==> src/rtl/clk_mon_pkg.sv <==
// Shared definitions for the divided-clock frequency monitor.
//
// Contents:
//   CLK_MON_DEFAULT_CW - default width of the measurement counters
//   clkMonState_e      - monitor state (IDLE, ACQ, LOCKED, LOST)
//   absDiff            - unsigned absolute difference used for tolerance tests
package clk_mon_pkg;

  localparam int unsigned CLK_MON_DEFAULT_CW = 8;

  typedef enum logic [1:0] {
    ST_IDLE   = 2'd0,
    ST_ACQ    = 2'd1,
    ST_LOCKED = 2'd2,
    ST_LOST   = 2'd3
  } clkMonState_e;

  // Distance between a measurement and its expected value, without relying
  // on signed arithmetic.
  function automatic int unsigned absDiff(input int unsigned a, input int unsigned b);
    return (a > b) ? (a - b) : (b - a);
  endfunction

endpackage

==> src/rtl/sync_2ff.sv <==
// Two-flop synchroniser for a single asynchronous bit.
//
// Ports:
//   clk_i - destination clock
//   rst_i - asynchronous active-high reset, clears both flops to 0
//   d_i   - asynchronous input bit
//   q_o   - synchronised output, two destination cycles behind d_i
module sync_2ff (
  input  logic clk_i,
  input  logic rst_i,
  input  logic d_i,
  output logic q_o
);

  logic meta_q;
  logic sync_q;

  // The first flop may go metastable; the second gives it a full cycle to
  // settle before anything downstream looks at the value.
  always_ff @(posedge clk_i or posedge rst_i) begin
    if (rst_i) begin
      meta_q <= 1'b0;
      sync_q <= 1'b0;
    end else begin
      meta_q <= d_i;
      sync_q <= meta_q;
    end
  end

  assign q_o = sync_q;

endmodule

==> src/rtl/clk_freq_monitor.sv <==
// Checks that a divided clock has the expected period and high time.
// The monitored clock is synchronised into the clk_in domain. Its period and
// high time are counted in clk_in cycles. The monitor reports lock after
// enough consecutive good samples, and reports loss when rising edges stop.
//
// Ports:
//   clk_in       - system clock
//   rst          - asynchronous active-high reset
//   mon_clk      - monitored clock, treated as asynchronous data
//   period_o     - last measured period (clk_in cycles)
//   high_o       - last measured high time (clk_in cycles)
//   sample_valid - one-cycle pulse when period_o/high_o update
//   locked       - high while the waveform is locked
//   lost         - high while the monitored clock is considered lost
//   err_cnt      - saturating count of bad samples
module clk_freq_monitor
  import clk_mon_pkg::*;
#(
  parameter int unsigned CW         = CLK_MON_DEFAULT_CW,
  parameter int unsigned EXP_PERIOD = 4,
  parameter int unsigned EXP_HIGH   = 2,
  parameter int unsigned TOL        = 0,
  parameter int unsigned LOCK_COUNT = 4,
  parameter int unsigned TIMEOUT    = 16
) (
  input  logic          clk_in,
  input  logic          rst,
  input  logic          mon_clk,
  output logic [CW-1:0] period_o,
  output logic [CW-1:0] high_o,
  output logic          sample_valid,
  output logic          locked,
  output logic          lost,
  output logic [CW-1:0] err_cnt
);

  localparam logic [CW-1:0] CNT_MAX = '1;
  localparam logic [CW-1:0] CNT_ONE = CW'(1);

  logic          monS;
  logic          monD_q;
  logic          rise;
  logic          fall;
  logic          sampleEvt;
  logic          sampleGood;
  logic          timeoutHit;

  logic [CW-1:0] perCnt_q,  perCnt_d;
  logic [CW-1:0] highCnt_q, highCnt_d;
  logic [CW-1:0] highCap_q, highCap_d;
  logic [CW-1:0] goodCnt_q, goodCnt_d;
  logic [CW-1:0] period_q,  period_d;
  logic [CW-1:0] high_q,    high_d;
  logic [CW-1:0] errCnt_q,  errCnt_d;
  logic          seen_q,    seen_d;
  logic          valid_q,   valid_d;
  logic          locked_q,  locked_d;
  logic          lost_q,    lost_d;

  clkMonState_e  state_q,   state_d;

  sync_2ff uMonSync (
    .clk_i (clk_in),
    .rst_i (rst),
    .d_i   (mon_clk),
    .q_o   (monS)
  );

  // One more flop behind the synchroniser gives the previous level, so the
  // edges can be found by comparing the current level with the previous one.
  always_ff @(posedge clk_in or posedge rst) begin
    if (rst) begin
      monD_q <= 1'b0;
    end else begin
      monD_q <= monS;
    end
  end

  assign rise = monS & ~monD_q;
  assign fall = ~monS & monD_q;

  // The first rise after reset or after loss only starts a measurement, so a
  // rise counts as a sample only once an earlier rise has been seen.
  assign sampleEvt  = rise & seen_q;
  assign sampleGood = (absDiff(32'(perCnt_q), EXP_PERIOD) <= TOL) &&
                      (absDiff(32'(highCap_q), EXP_HIGH) <= TOL);

  // A rise in the same cycle always wins over the timeout.
  assign timeoutHit = (32'(perCnt_q) >= TIMEOUT) && !rise;

  // Measurement datapath. Both counters restart at 1 on a rise, so that
  // the value held just before the next rise is the full interval. A stuck
  // clock drives the counters to all-ones, where they stay. The high time is
  // frozen at the falling edge and held until the sample that reports it.
  always_comb begin
    perCnt_d  = perCnt_q;
    highCnt_d = highCnt_q;
    highCap_d = highCap_q;
    period_d  = period_q;
    high_d    = high_q;
    errCnt_d  = errCnt_q;
    valid_d   = 1'b0;

    if (rise) begin
      perCnt_d = CNT_ONE;
    end else if (perCnt_q != CNT_MAX) begin
      perCnt_d = perCnt_q + CNT_ONE;
    end

    if (rise) begin
      highCnt_d = CNT_ONE;
    end else if (monS && (highCnt_q != CNT_MAX)) begin
      highCnt_d = highCnt_q + CNT_ONE;
    end

    if (fall) begin
      highCap_d = highCnt_q;
    end

    if (sampleEvt) begin
      valid_d  = 1'b1;
      period_d = perCnt_q;
      high_d   = highCap_q;
      if (!sampleGood && (errCnt_q != CNT_MAX)) begin
        errCnt_d = errCnt_q + CNT_ONE;
      end
    end
  end

  // Lock/loss state machine. Any entry into ACQ restarts the count of good
  // samples. Entering LOST forgets the previous rise, so the first rise
  // after recovery is not treated as a sample. The status outputs are
  // decoded from the next state, so they change on the same edge as the
  // state does.
  always_comb begin
    state_d   = state_q;
    goodCnt_d = goodCnt_q;
    seen_d    = seen_q | rise;

    unique case (state_q)
      ST_IDLE: begin
        if (rise) begin
          state_d   = ST_ACQ;
          goodCnt_d = '0;
        end else if (timeoutHit) begin
          state_d = ST_LOST;
        end
      end
      ST_ACQ: begin
        if (sampleEvt) begin
          if (!sampleGood) begin
            goodCnt_d = '0;
          end else if ((32'(goodCnt_q) + 32'd1) >= LOCK_COUNT) begin
            state_d   = ST_LOCKED;
            goodCnt_d = '0;
          end else begin
            goodCnt_d = goodCnt_q + CNT_ONE;
          end
        end else if (timeoutHit) begin
          state_d = ST_LOST;
        end
      end
      ST_LOCKED: begin
        if (sampleEvt && !sampleGood) begin
          state_d   = ST_ACQ;
          goodCnt_d = '0;
        end else if (timeoutHit) begin
          state_d = ST_LOST;
        end
      end
      ST_LOST: begin
        if (rise) begin
          state_d   = ST_ACQ;
          goodCnt_d = '0;
        end
      end
      default: begin
        state_d = ST_IDLE;
      end
    endcase

    if ((state_d == ST_LOST) && (state_q != ST_LOST)) begin
      seen_d = 1'b0;
    end

    locked_d = (state_d == ST_LOCKED);
    lost_d   = (state_d == ST_LOST);
  end

  // All measurement, status and FSM registers. Reset clears them at once,
  // even partway through a measurement.
  always_ff @(posedge clk_in or posedge rst) begin
    if (rst) begin
      state_q   <= ST_IDLE;
      perCnt_q  <= '0;
      highCnt_q <= '0;
      highCap_q <= '0;
      goodCnt_q <= '0;
      period_q  <= '0;
      high_q    <= '0;
      errCnt_q  <= '0;
      seen_q    <= 1'b0;
      valid_q   <= 1'b0;
      locked_q  <= 1'b0;
      lost_q    <= 1'b0;
    end else begin
      state_q   <= state_d;
      perCnt_q  <= perCnt_d;
      highCnt_q <= highCnt_d;
      highCap_q <= highCap_d;
      goodCnt_q <= goodCnt_d;
      period_q  <= period_d;
      high_q    <= high_d;
      errCnt_q  <= errCnt_d;
      seen_q    <= seen_d;
      valid_q   <= valid_d;
      locked_q  <= locked_d;
      lost_q    <= lost_d;
    end
  end

  assign period_o     = period_q;
  assign high_o       = high_q;
  assign sample_valid = valid_q;
  assign locked       = locked_q;
  assign lost         = lost_q;
  assign err_cnt      = errCnt_q;

endmodule
==> config.mk <==
export PLATFORM = asap7
export DESIGN_NAME = clk_freq_monitor
export DESIGN_NICKNAME = d
export VERILOG_FILES = /design/src/rtl/clk_mon_pkg.sv /design/src/rtl/sync_2ff.sv /design/src/rtl/clk_freq_monitor.sv
export SDC_FILE = /design/constraint.sdc
export NUM_CORES = 1
export LEC_CHECK = 0
export ABC_AREA = 1
export BUFFER_PORTS_ARGS = -buffer_cell BUFx2_ASAP7_75t_R
export CAP_MARGIN = 30
export CORE_MARGIN = 1
export CORE_UTILIZATION = 50
export CORNER = BC
export DETAILED_ROUTE_END_ITERATION = 10
export GPL_TIMING_DRIVEN = 0
export PLACE_DENSITY = 0.76
export REMOVE_ABC_BUFFERS = 1
export SLEW_MARGIN = 20
export SYNTH_ARGS = -nofsm -noshare
export SYNTH_HDL_FRONTEND = slang
export SYNTH_HIERARCHICAL = 1
export SYNTH_MINIMUM_KEEP_SIZE = 0
export SYNTH_SLANG_ARGS = --single-unit
==> constraint.sdc <==
# times in ps, capacitances in fF
create_clock -name clk_in -period 300 [get_ports clk_in]
set_clock_uncertainty 10 [all_clocks]
set_input_delay 60 -clock clk_in [delete_from_list [all_inputs] [get_ports clk_in]]
set_output_delay 60 -clock clk_in [all_outputs]
set_load 5 [all_outputs]
==> impl_metrics.tcl <==
set metrics [dict create \
    status "finished, final reports clean" \
    power_switching_mw 0.360 \
    ys_types 25 \
    io_pins 30 \
    slowest_delay_ps 70 \
    dpl_worst_slack_ps 7.46 \
    hpwl_microns 469 \
    seqCellArea_sq_um 22.4 \
    cts_buffer_depth 2 \
    worstHoldEndpoint "uMonSync/meta_q$_DFF_PP0_" \
    numCtsBuffers 9 \
    final_nets 398 \
    cp_top_family "buffers and inverters" \
    fmaxAchievable_ghz 3.70 \
    vias_per_cell 5.74 \
    clkSlewWorstSetupHoldPaths_ps 22 \
    maxSlewViolCount 0 \
    cp.depth 9 \
    antennaDiodeCount 0 \
    antenna_left 0 \
    synth-warning-count 33 \
    critPathArrivalTime_ps 291 \
    hold_start "mon_clk" \
    hold_path_depth 2 \
    synth_seq_cells 59 \
    dieArea_sq_um 130 \
    start_kind "register" \
    core-area_sq_um 85.8 \
    cts_tree "done" \
    final_cell_mix "DFFASRHQNx1 (59), TIEHIx1 (59), NOR2x1 (49)" \
    cts.sinks 59 \
    cp.required_ps 321 \
    p_leak_nw 24.0 \
    maxCapViolations 0 \
    die_h_microns 11.4 \
    worstSetupEndpointType "register" \
    ir_worst_vdd_mv 4.96 \
    internal-power_mw 0.610 \
    top_layer_used "M5" \
    first_iter_violations 62 \
    rr_startpoint "uMonSync/q_o$_DFF_PP0_" \
    multi_input_area_sq_um 18.5 \
    cts-htree-levels 3 \
    wire_per_inst_microns 1.34 \
    timing.critical_path.buf_inv 2 \
    clk_latency_ps 45 \
    drc 0 \
    hp-class "primary input to register" \
    sw_frac_of_total 0.371 \
    io_buffers 29 \
    worstPathMaxFanout 16 \
    hold_violations 0 \
    critPathSlowestCell "INVx1" \
    setup_slack_ps 29.7 \
    die_x_microns 11.4 \
    power_frac_clock 0.285 \
    rsz0062_at_grt "false" \
    r2r_slack_ps 30 \
    finalCriticalPeriod_ps 270 \
    wirelength_microns 626 \
    grt_overflow_total 0 \
    setup_viol 0 \
    crit_top_cell "AOI21x1" \
    rr_worst_depth 9 \
    netlist_area_sq_um 44.2 \
    via_count 2688 \
    worst_slew_pin_slew_ps 130 \
    nFillCells 480 \
    clockRootBuffer "BUFx2" \
    grt_first_pass_wirelength_microns 1100 \
    cts_setup_buffers 0 \
    avgSynthCellArea_sq_um 0.146 \
    grt_max_degree 32 \
    m3WireLength_microns 329 \
    areaGrowthSynthToFinish_pct 18.8 \
    path_cells "INVx3 -> NAND2x1 -> INVx1 -> NOR2x1 -> AOI21x1 -> NAND2x1 -> AOI21x1 -> NOR2x1 -> AOI21x1" \
    p_comb_frac 0.357 \
    initial_core_util 0.516 \
    critPathKind "register to register" \
    rows 34 \
    wl_m4_microns 27 \
    seq_area_frac_synth 0.506 \
    drive_gt1_frac 0.235 \
    gp_congestion 0.504 \
    slew_headroom 0.595 \
    r2r-end "seen_q$_DFF_PP0_" \
    min_period_over_period 0.901 \
    tns_ps 0 \
    grt_usage 0.0625 \
    p_per_area_nw_per_um2 18500 \
    synth_cells 304 \
    grt_pass1_vias 2567 \
    pwr-share-seq 0.358 \
    drt_pass1_iterations 2 \
    wl_m2_microns 249 \
]
-- power by group through the flow --
| stage | registers [mW] | clock network (mW) | logic, mW |
|---|---|---|---|
| global placement | 0.354 | 0 | 0.342 |
| CTS | 0.347 | 0.278 | 0.349 |
| floorplan | 0.349 | 0 | 0.292 |
| finish | 0.347 | 0.277 | 0.347 |
| detailed placement | 0.355 | 0 | 0.347 |
| global route | 0.352 | 0.288 | 0.364 |
-- metrics by stage --
| step | area (sq um) | std cells | power (mW) | hold slack, ps | util |
|---|---|---|---|---|---|
| final | 52.6 | 468 | 0.971 | 14.0 | 0.613 |
| after global routing | 52.6 | 468 | 1.00 | 11.0 | 0.613 |
| after detailed placement | 50.3 | 450 | 0.702 | 25.4 | 0.586 |
| after floorplan | 45.9 | 352 | 0.641 | 24.3 | - |
| after CTS | 52.4 | 466 | 0.974 | 1.53 | 0.611 |
| after global placement | 50.0 | 449 | 0.696 | 24.8 | 0.582 |
-- metal layers --
metal | GRT usage | up-vias
M6 | 0 | 0
M3 | 0.128 | 85
M5 | 0.0233 | 0
M7 | 0 | -
M4 | 0.0156 | 30
M2 | 0.138 | 1524
M1 | - | 1049
-- state kept, by name (all words and copies together) (netlist names) --
signal           flops
monD_q               1
err_cnt              8
highCap_q            8
highCnt_q            8
seen_q               1
uMonSync/meta_q      1
goodCnt_q            2
period_o             8
state_q              2
lost                 1
sample_valid         1
locked               1
high_o               8
perCnt_q             8
uMonSync/q_o         1
-- worst register-to-register path, stage by stage, from the launching register on --
cell and delay (ps):
DFFASRHQNx1 48, INVx3 12, NAND2x1 25, INVx1 71
NOR2x1 28, AOI21x1 15, NAND2x1 9, AOI21x1 15
NOR2x1 14, AOI21x1 10
-- area by class of cell --
| class | instances | area share |
|---|---|---|
| tie | 59 | 0.0491 |
| sequential | 59 | 0.426 |
| clock buffer | 15 | 0.0380 |
| tap | 68 | 0.0377 |
| clock inverter | 1 | 0.00139 |
| inverter | 54 | 0.0474 |
| timing repair buffer | 32 | 0.0491 |
| multi-input combinational | 180 | 0.352 |
-- logic make-up after synthesis --
family                 Yosys count  share of synthesized area
XOR/XNOR                        17                     0.0616
other                            2                    0.00198
flip-flops                      59                      0.506
AO/OA/AOI/OAI                   69                      0.159
buffers and inverters           63                     0.0758
AND/OR/NAND/NOR                 94                      0.196
-- synthesized netlist by cell type, drive strengths merged --
| cell | n | share of area |
|---|---|---|
| AND2 | 5 | 0.011 |
| AND3 | 1 | 0.0020 |
| AO21 | 32 | 0.064 |
| AO32 | 1 | 0.0026 |
| AOI21 | 8 | 0.021 |
| BUF | 9 | 0.020 |
| DFFASRHQN | 59 | 0.51 |
| INV | 54 | 0.056 |
| NAND2 | 33 | 0.068 |
| NAND3 | 1 | 0.0036 |
| NOR2 | 53 | 0.11 |
| OA21 | 8 | 0.018 |
| OA211 | 1 | 0.0026 |
| OAI21 | 19 | 0.050 |
| OR4 | 1 | 0.0023 |
| TIEHI | 2 | 0.0020 |
| XNOR2 | 3 | 0.011 |
| XOR2 | 14 | 0.051 |
-- repair_timing --
item                                    CTS  global route
hold buffers                              0             2
hold endpoints to repair                  0             3
endpoints found under the setup margin    0             9
gates resized for setup                   0             1
-- how the worst max path moves through the flow --
| stage | from | to | slack (ps) |
|---|---|---|---|
| after CTS | uMonSync/q_o$_DFF_PP0_ | err_cnt[0]$_DFFE_PP0P_ | 3 |
| final | uMonSync/q_o$_DFF_PP0_ | seen_q$_DFF_PP0_ | 30 |
| after detailed placement | uMonSync/q_o$_DFF_PP0_ | err_cnt[0]$_DFFE_PP0P_ | 7 |
| after global placement | monD_q$_DFF_PP0_ | err_cnt[0]$_DFFE_PP0P_ | 9 |
| after global routing | uMonSync/q_o$_DFF_PP0_ | seen_q$_DFF_PP0_ | 15 |
| after floorplan | uMonSync/q_o$_DFF_PP0_ | err_cnt[0]$_DFFE_PP0P_ | 36 |
(Power assumes the default switching activity.)
